## src/rtl/mem_sweep_driver.sv

```systemverilog
// mem_sweep_driver: command-driven sequencer for a 16 x 8 synchronous memory.
// Commands: WRITE/READ a single byte, FILL all 16 bytes with seed+k, VERIFY all
// 16 bytes against seed+k and report mismatch count and first mismatching address.
// Ports:
//   clk, rst_n                       clock, asynchronous active-low reset
//   cmd_valid_i/cmd_ready_o          command handshake; cmd_op_i, cmd_addr_i, cmd_data_i fields
//   mem_en_o/mem_we_o/mem_addr_o/mem_wdata_o  memory strobe; mem_rdata_i valid one cycle later
//   rsp_valid_o/rsp_ready_i          response handshake; rsp_data_o, rsp_err_o, rsp_err_addr_o
//   busy_o                           high whenever the FSM is not idle
module mem_sweep_driver (
   input  logic       clk,
   input  logic       rst_n,
   input  logic       cmd_valid_i,
   output logic       cmd_ready_o,
   input  logic [1:0] cmd_op_i,
   input  logic [3:0] cmd_addr_i,
   input  logic [7:0] cmd_data_i,
   output logic       mem_en_o,
   output logic       mem_we_o,
   output logic [3:0] mem_addr_o,
   output logic [7:0] mem_wdata_o,
   input  logic [7:0] mem_rdata_i,
   output logic       rsp_valid_o,
   input  logic       rsp_ready_i,
   output logic [7:0] rsp_data_o,
   output logic       rsp_err_o,
   output logic [3:0] rsp_err_addr_o,
   output logic       busy_o
);

   localparam logic [1:0] OpWrite  = 2'b00;
   localparam logic [1:0] OpRead   = 2'b01;
   localparam logic [1:0] OpFill   = 2'b10;
   localparam logic [1:0] OpVerify = 2'b11;

   typedef enum logic [2:0] {StIdle, StWrite, StRead, StRwait, StSweep, StVdrain, StResp} state_e;

   state_e     state_q, state_d;
   logic       rdy_q;
   logic [1:0] op_q, op_d;
   logic [3:0] addr_q, addr_d;
   logic [7:0] data_q, data_d;
   logic [3:0] k_q, k_d;
   logic [7:0] rd_q, rd_d;
   logic [4:0] cnt_q, cnt_d;
   logic       seen_q, seen_d;
   logic [3:0] eaddr_q, eaddr_d;
   // A verify read issued last cycle whose data is on mem_rdata_i now.
   logic       cmp_pend_q, cmp_pend_d;
   logic [3:0] cmp_k_q, cmp_k_d;

   always_comb begin
      state_d        = state_q;
      op_d           = op_q;
      addr_d         = addr_q;
      data_d         = data_q;
      k_d            = k_q;
      rd_d           = rd_q;
      cnt_d          = cnt_q;
      seen_d         = seen_q;
      eaddr_d        = eaddr_q;
      cmp_pend_d     = 1'b0;
      cmp_k_d        = cmp_k_q;
      cmd_ready_o    = 1'b0;
      mem_en_o       = 1'b0;
      mem_we_o       = 1'b0;
      mem_addr_o     = 4'd0;
      mem_wdata_o    = 8'd0;
      rsp_valid_o    = 1'b0;
      rsp_data_o     = 8'd0;
      rsp_err_o      = 1'b0;
      rsp_err_addr_o = 4'd0;
      busy_o         = (state_q != StIdle);

      if (cmp_pend_q && (mem_rdata_i != (data_q + {4'd0, cmp_k_q}))) begin
         cnt_d = cnt_q + 5'd1;
         if (!seen_q) begin
            seen_d  = 1'b1;
            eaddr_d = cmp_k_q;
         end
      end

      unique case (state_q)
         StIdle: begin
            // rdy_q keeps cmd_ready low until the first edge after reset release.
            cmd_ready_o = rdy_q;
            if (cmd_valid_i && rdy_q) begin
               op_d   = cmd_op_i;
               addr_d = cmd_addr_i;
               data_d = cmd_data_i;
               k_d    = 4'd0;
               if (cmd_op_i == OpVerify) begin
                  cnt_d   = 5'd0;
                  seen_d  = 1'b0;
                  eaddr_d = 4'd0;
               end
               unique case (cmd_op_i)
                  OpWrite: state_d = StWrite;
                  OpRead:  state_d = StRead;
                  default: state_d = StSweep;
               endcase
            end
         end
         StWrite: begin
            mem_en_o    = 1'b1;
            mem_we_o    = 1'b1;
            mem_addr_o  = addr_q;
            mem_wdata_o = data_q;
            state_d     = StResp;
         end
         StRead: begin
            mem_en_o   = 1'b1;
            mem_addr_o = addr_q;
            state_d    = StRwait;
         end
         StRwait: begin
            rd_d    = mem_rdata_i;
            state_d = StResp;
         end
         StSweep: begin
            mem_en_o   = 1'b1;
            mem_addr_o = k_q;
            if (op_q == OpFill) begin
               mem_we_o    = 1'b1;
               mem_wdata_o = data_q + {4'd0, k_q};
            end else begin
               cmp_pend_d = 1'b1;
               cmp_k_d    = k_q;
            end
            // Counter holds at 15; the sweep ends there instead of wrapping.
            if (k_q == 4'd15) begin
               state_d = (op_q == OpFill) ? StResp : StVdrain;
            end else begin
               k_d = k_q + 4'd1;
            end
         end
         StVdrain: begin
            state_d = StResp;
         end
         StResp: begin
            rsp_valid_o = 1'b1;
            if (op_q == OpRead) begin
               rsp_data_o = rd_q;
            end else if (op_q == OpVerify) begin
               rsp_data_o     = {3'd0, cnt_q};
               rsp_err_o      = (cnt_q != 5'd0);
               rsp_err_addr_o = eaddr_q;
            end
            if (rsp_ready_i) begin
               state_d = StIdle;
            end
         end
         default: state_d = StIdle;
      endcase
   end

   always_ff @(posedge clk or negedge rst_n) begin
      if (!rst_n) begin
         state_q    <= StIdle;
         rdy_q      <= 1'b0;
         op_q       <= 2'd0;
         addr_q     <= 4'd0;
         data_q     <= 8'd0;
         k_q        <= 4'd0;
         rd_q       <= 8'd0;
         cnt_q      <= 5'd0;
         seen_q     <= 1'b0;
         eaddr_q    <= 4'd0;
         cmp_pend_q <= 1'b0;
         cmp_k_q    <= 4'd0;
      end else begin
         state_q    <= state_d;
         rdy_q      <= 1'b1;
         op_q       <= op_d;
         addr_q     <= addr_d;
         data_q     <= data_d;
         k_q        <= k_d;
         rd_q       <= rd_d;
         cnt_q      <= cnt_d;
         seen_q     <= seen_d;
         eaddr_q    <= eaddr_d;
         cmp_pend_q <= cmp_pend_d;
         cmp_k_q    <= cmp_k_d;
      end
   end

endmodule

```

## config.mk

```make
export PLATFORM = ihp-sg13g2
export DESIGN_NAME = mem_sweep_driver
export DESIGN_NICKNAME = d
export VERILOG_FILES = /design/src/rtl/mem_sweep_driver.sv
export SDC_FILE = /design/constraint.sdc
export NUM_CORES = 1
export LEC_CHECK = 0
export ABC_AREA = 1
export BUFFER_PORTS_ARGS = -buffer_cell sg13g2_buf_4
export CORE_AREA = 17 17 120 123
export CTS_BUF_LIST = sg13g2_buf_16
export DETAILED_ROUTE_END_ITERATION = 7
export DIE_AREA = 0 0 137 140
export MAX_ROUTING_LAYER = Metal4
export PLACE_DENSITY = 0.67
export RECOVER_POWER = 50
export SLEW_MARGIN = 20
export SYNTH_ARGS = -nofsm -noshare
export SYNTH_HDL_FRONTEND = slang
export SYNTH_SLANG_ARGS = --single-unit
```

## constraint.sdc

```tcl
create_clock -name clk -period 2.4 [get_ports clk]
set_input_delay 0.48 -clock clk [delete_from_list [all_inputs] [get_ports clk]]
set_output_delay 0.48 -clock clk [all_outputs]
set_load 0.01 [all_outputs]
```

* After elaboration in Yosys (flattened, before gate mapping)
Cells that the tools add are included.
** Word-level totals
- Output and inout port bits :: 30
- Register bits :: 45
- Word-level logic and storage cells :: 89
** Cells by class
- Reduce and logical (&&, ||, !) cells :: 14
- $add $sub $neg :: 4
- Bitwise logic cells :: 1
- Eq/ne operators :: 17
- Mux-type cells :: 41
** Operators with widths (number)
- $mux W4 :: 10
- $mux W5 :: 5
- $mux W8 :: 3
- $add A8 B4 Y8 :: 2
- $pmux W4 S2 :: 2
- $pmux W8 S2 :: 1
- $pmux W3 S5 :: 1
- $mux W1 :: 13
- $eq A3 B3 Y1 const B :: 3
- $mux W3 :: 3
- $ne A2 B2 Y1 const B :: 4
- $ne A8 B8 Y1 :: 1
- $eq A2 B2 Y1 const B :: 3
- $eq A3 B2 Y1 const B :: 2
- $pmux W3 S2 :: 1
- $reduce_and A3 Y1 :: 2
- $reduce_or A3 Y1 :: 2
- $add A5 B1 Y5 const B :: 1
- $reduce_bool A5 Y1 :: 1
- $add A4 B1 Y4 const B :: 1
- $eq A2 B1 Y1 const B :: 2
- $eq A4 B4 Y1 const B :: 1
- $reduce_and A2 Y1 :: 2
- $eq A3 B1 Y1 const B :: 1
- other kinds (9) :: 10

* Logic depth before layout (Yosys ltp)
Gate-level depths: netlist of the first run.
- Depth in word-level cells :: 7
- Mapped depth :: 16
- Depth with buffers taken out :: 16

* Worst setup path before layout of the first run
Ideal clock, no wire load.
- Kind :: register to output
- From :: register k_q[1]
- To :: output port mem_wdata_o[7]
- Path buffers :: 0
- Arrival time :: 1262 ps
- Setup slack :: 658 ps
- Stages on the path, launching flop included :: 15
- Cell sequence :: dfrbpq_1 -> xor2_1 -> inv_1 -> nor2_1 -> a21oi_1 -> nand2b_1 -> a21o_1 -> o21ai_1 -> nand2_1 -> nor2_1 -> inv_1 -> nor2_1 -> inv_1 -> a21oi_1 -> o21ai_1
** Between the ends
- Word-level cells in the longest chain between the ends :: 3
** Ends and longest elaborated chain
- start, declared :: RTL line 43 : logic [3:0] k_q, k_d;
- start signal, assigned :: RTL line 177 : k_q <= k_d;
- $add A8 B4 Y8 :: RTL line 125 : mem_wdata_o = data_q + {4'd0, k_q};
- $mux W8 :: RTL line 123 : if (op_q == OpFill) begin
- $pmux W8 S2 :: RTL line 83 : unique case (state_q)
- end, declared :: RTL line 21 : output logic [7:0] mem_wdata_o,
Every way passes these cells.

* Final worst setup path of the first run
Same ends and word-level chain as after synthesis.

==> results of run 1 <==
state kept, by name, indices dropped and copies added, names as in the netlist:
name        count
data_q          8
rd_q            8
cnt_q           5
addr_q          4
cmp_k_q         4
eaddr_q         4
k_q             4
state_q         3
op_q            2
cmp_pend_q      1
rdy_q           1
seen_q          1
metrics by stage:
stage | setup WS, ps | hold slack, ps | util
after floorplan | 657.9 | 265.8 | -
after global placement | 487.3 | 280.9 | 0.5223
after detailed placement | 422.6 | 284.9 | 0.5223
after CTS | 228.7 | 292.1 | 0.5628
after global routing | 44.91 | 296.2 | 0.5621
final | 228.4 | 287.0 | 0.5621
per-layer routing:
| layer | track usage | share of wire |
|---|---|---|
| Metal5 | - | 0 |
| Metal4 | 0 | 0.015 |
| Metal2 | 0.1586 | 0.53 |
| Metal3 | 0.1038 | 0.45 |
Yosys cell counts, types with 2 or more instances:
library cell  instances  area (um^2)
mux2_1                6        108.9
nand3_1              19        172.4
buf_1                 5        36.29
a21oi_1              19        172.4
dfrbpq_1             45         2204
nand2b_1              6        54.43
and2_1                2        18.14
xnor2_1               9        130.6
nand2_1              56        406.4
o21ai_1              48        435.5
nand2_2               4        43.55
xor2_1                6        87.09
nand4_1               4        43.55
nor2b_1              13        117.9
nor2_1               19        137.9
inv_1                48        261.3
nor3_1               10        90.72
worst max-delay path, stage by stage (launching register included):
cell      delay [ps]
dfrbpq_1         220
xor2_1           130
inv_1             50
nor2_1            80
a21oi_1           60
nand2b_1         130
a21o_1           130
o21ai_1           60
nand2_1          110
nor2_1           100
inv_1             60
nor2_1            80
inv_1             50
a21oi_1           90
o21ai_1           80
buf_4             90
power groups by stage:
stage | Clock, mW | Combinational, mW | Sequential, mW
global route | 0.817 | 1.40 | 1.70
finish | 0.775 | 1.25 | 1.66
floorplan | 0 | 0.857 | 1.61
global placement | 0 | 1.23 | 1.66
detailed placement | 0 | 1.25 | 1.67
CTS | 0.785 | 1.26 | 1.66
cell type report:
type                       instances  area (um^2)  share of cell area
multi-input combinational        227         2096              0.3556
sequential                        45         2205              0.3741
tie                                1        7.258            0.001232
timing repair buffer              70        899.9              0.1527
clock buffer                       9        408.2             0.06927
inverter                          48        261.3             0.04434
clock inverter                     3        16.33            0.002771
final timing paths:
check,startpoint,slack (ps),depth (start not counted),end
min reg2reg,rd_q[5],290,2,rd_q[5]
max reg2reg,cmp_k_q[0],580,13,eaddr_q[1]
min in group asynchronous,rst_n,560,1,addr_q[1]
max,k_q[1],230,15,mem_wdata_o[7]
max in group asynchronous,rst_n,1250,3,data_q[6]
min,rd_q[5],290,2,rd_q[5]
cells by family (layout without fill, tap and decap cells):
group,Yosys count,in the layout
and+or+nand+nor,138,138
AOI/OAI and AO/OA,68,68
buffers and inverters,53,130
DFF,45,45
xor gates and xnor gates,15,15
muxes,6,6
other,1,1
==> metrics.yaml, run 1 <==
cap_violations: 0
finalHoldViolations: 0
p_total_mw: 3.683
start_util: 0.4393
cts_inserted_buffers: 9
grt_pass1_vias: 2304
finalSetupTns_ps: 0
cts_buffer_depth: 2
final_cells: 403
layout-drive-gt1-share: 0.1712
worstMarginPinSlew_ps: 323.0
p_switching_mw: 1.070
final_area_um2: 5893
crit_type: "reg2out"
cts_resized: 0
track_usage: 0.08925
crit_required_ps: 1920
final_nets: 428
p_clk_frac: 0.210
slew_violations: 0
ant_nets: 0
holdBufCountCts: 0
fillCellCount: 570
clock_latency_ps: 170
ys.flop_type: "dfrbpq_1"
syn_nets: 352
taps: 0
max-vdd-ir-drop_mv: 12.60
fin_skew_ps: 6.579
p_per_area_nw_per_um2: 624.9
core_um2: 10480
die_h_um: 140
diodes: 0
synth_cell_types: 24
grt_pass1_wl_um: 13990
synth.avg_cell_area_um2: 14.13
drtIter0Drc: 232
pwr-share-seq: 0.451
path_clk_slew_ps: 20
relSlewSlack: 0.8712
die_w_um: 137
setup-violations-final: 0
final_cell_mix: "nand2_1, buf_4, inv_1"
cts_root_buffer: "buf_16"
dr_wl_metal4_um: 126
syn_to_final_growth_pct: 27.97
max_freq_ghz: 0.4605
post-route-period-util: 0.9048
yosys.area_share.simple: 0.2494
rsz0062_at_grt: "no"
cp.arrival_ps: 1690
hp-class: "reg2reg"
ioPinCount: 56
drc_errors: 0
cp-start-kind: "flip-flop"
yosysWarnings: 1
dp.cells: 391
synthMuxAreaShare: 0.02364
post-cts-setup-buffer-count: 0
routabilityCongestion: 0.6487
dp_hpwl_um: 7072
internal_power_mw: 2.612
synth_area_um2: 4605
grt_overflow: 0
seq_area_frac_synth: 0.4787
drv_fanout: 0
synth_compound_area_frac: 0.1348
comb_power_share: 0.339
dpl_cell_area_um2: 5476
status: "finished, final reports clean"
dr_total_vias: 2193
grt_antenna_before_repair: 0
die-area_um2: 19180
row_count: 27
portBuffers: 55
routed_wl_um: 8642
wl_metal2_um: 4587
grt_max_degree: 9
endpoint_kind: "primary output"
synth_comb_area_leader: "simple AND/OR/NAND/NOR gates"
post_drt_via_cell_ratio: 5.442
cts_tree: "built"
synthCells: 326
min_period_ps: 2172
first_pass_iters: 4
switching_share: 0.2907
ctsHtreeMaxLevel: 3
wire_per_inst_um: 21.44
crit_fanout: 5
metal3RoutedLength_um: 3928
layout_commonest_cell: "nand2_1"
leakage_nw: 331.8
synth-seq-cells: 45
cts.sinks: 45
synth_xor_area_frac: 0.04728
Power figures use the tool's default switching activity.
==> run 2: changes to the inputs <==
--- a/config.mk
+++ b/config.mk
@@ -12,8 +12,9 @@
 export DETAILED_ROUTE_END_ITERATION = 7
 export DIE_AREA = 0 0 137 140
 export MAX_ROUTING_LAYER = Metal4
-export PLACE_DENSITY = 0.67
+export PLACE_DENSITY_LB_ADDON = 0.15
 export RECOVER_POWER = 50
+export SETUP_SLACK_MARGIN = 0.02
 export SLEW_MARGIN = 20
 export SYNTH_ARGS = -nofsm -noshare
 export SYNTH_HDL_FRONTEND = slang
==> run 2 against run 1 <==
Against the previous run:
- via count rose by 3.0%
- fmax rose by 0.78%
- combinational power barely moved
- global-route usage rose by 0.31 points
- sequential share of layout area barely moved
- sequential power barely moved
- cell count did not move
- largest cell class unchanged
- largest power group unchanged
==> metrics.yaml, run 2 (same netlist as run 1, synthesis figures left out) <==
status: "finished, final reports clean"
cp-start-kind: "flip-flop"
fin_skew_ps: 2.873
post_drt_via_cell_ratio: 5.603
ctsHtreeMaxLevel: 3
die-area_um2: 19180
grt_antenna_before_repair: 0
routed_wl_um: 8945
rsz0062_at_grt: "no"
final_area_um2: 5897
finalHoldViolations: 0
die_w_um: 137
pre_cts_ws_ps: 392.8
row_count: 27
ff_latch_area_um2: 2205
wl_metal2_um: 4857
min_to: "rd_q[6]"
highest_layer: "Metal4"
crit_type: "reg2out"
first_pass_iters: 4
max_freq_ghz: 0.4641
multi_input_area_um2: 2099
cts.sinks: 45
r2r_slack_ps: 550
ant_nets: 0
dp_hpwl_um: 7401
layout_commonest_cell: "nand2_1"
grt_pass1_vias: 2254
cp.arrival_ps: 1670
dr_total_vias: 2258
post-cts-setup-buffer-count: 0
cts_tree: "built"
cts_resized: 0
cap_violations: 0
dpl_cell_area_um2: 5476
layout-drive-gt1-share: 0.1737
grt_max_degree: 9
drv_fanout: 0
setup_ws_ps: 245.2
core_um2: 10480
hp-class: "reg2reg"
final_nets: 428
cts_inserted_buffers: 9
fillCellCount: 605
holdPathStages: 2
dr_wl_metal4_um: 182
finalSetupTns_ps: 0
final_util: 0.5625
post-route-period-util: 0.8978
cts_buffer_depth: 2
grt_pass1_wl_um: 14300
routabilityCongestion: 0.6491
taps: 0
metal3RoutedLength_um: 3905
drc_errors: 0
diodes: 0
crit_fanout: 5
holdBufCountCts: 0
cts_root_buffer: "buf_16"
worstHoldStart: "rd_q[6]"
min_period_ps: 2155
grt_overflow: 0
setup-violations-final: 0
syn_to_final_growth_pct: 28.05
leakage_nw: 323.2
max-vdd-ir-drop_mv: 4.970
portBuffers: 55
worstRegToRegCells: 13
p_per_area_nw_per_um2: 626.6
start_util: 0.4393
relSlewSlack: 0.8602
largestRegisters: "data_q (8), rd_q (8), cnt_q (5)"
worstMarginPinSlew_ps: 350.6
track_usage: 0.09239
slew_violations: 0
wire_per_inst_um: 22.20
crit_required_ps: 1920
endpoint_kind: "primary output"
clock_latency_ps: 160
drtIter0Drc: 173
path_clk_slew_ps: 20
die_h_um: 140
rr_startpoint: "cmp_k_q[0]"
final_cell_mix: "nand2_1, buf_4, inv_1"
ioPinCount: 56
regToRegEndpoint: "eaddr_q[0]"
-- run 2: cell types whose count changed in the layout (fill, tap and decap cells not counted) --
cell,previous run,this run
nand2_1,56,55
nand2_2,4,5
-- run 2: per-layer routing --
layer,track usage,up-vias
Metal5,-,-
Metal4,0,0
Metal3,0.1013,37
Metal2,0.1727,977
Metal1,-,1244
-- run 2: cell type report --
class | count | area share
repair buffers | 70 | 0.1526
inverters | 48 | 0.04431
tie cells | 1 | 0.001231
multi-input cells | 227 | 0.3560
clock buffers | 9 | 0.06923
flip-flops and latches | 45 | 0.3738
clock inverters | 3 | 0.002769
-- run 2: worst max path at each step --
stage	from	endpoint	slack (ps)	depth (start not counted)
floorplan	k_q[1]	mem_wdata_o[7]	660	14
global placement	data_q[1]	mem_wdata_o[7]	490	15
detailed placement	data_q[1]	mem_wdata_o[7]	390	15
CTS	data_q[1]	mem_wdata_o[7]	200	15
global route	data_q[1]	mem_wdata_o[7]	30	15
finish	data_q[1]	mem_wdata_o[7]	250	15
-- run 2: power by group --
part / switching (mW) / internal, mW / total [mW]
sequential: 0.181 / 1.48 / 1.66
combinational: 0.666 / 0.582 / 1.25
clock: 0.234 / 0.548 / 0.782
-- run 2: per-stage QoR --
| step | hold WS [ps] | cells | power [mW] |
|---|---|---|---|
| after floorplan | 265.8 | 326 | 2.472 |
| after global placement | 278.2 | 391 | 2.896 |
| after detailed placement | 280.2 | 391 | 2.930 |
| after CTS | 287.3 | 403 | 3.716 |
| after global routing | 298.2 | 403 | 3.910 |
| final | 286.2 | 403 | 3.695 |
-- run 2: worst max-delay path, stage by stage, from the launching register on --
cell and delay (ps):
dfrbpq_1 230, xor2_1 130, inv_1 50, nor2_1 80, a21oi_1 60, nand2b_1 130, a21o_1 130, o21ai_1 80
nand2_2 90, nor2_1 90, inv_1 50, nor2_1 80, inv_1 40, a21oi_1 90, o21ai_1 80, buf_4 90
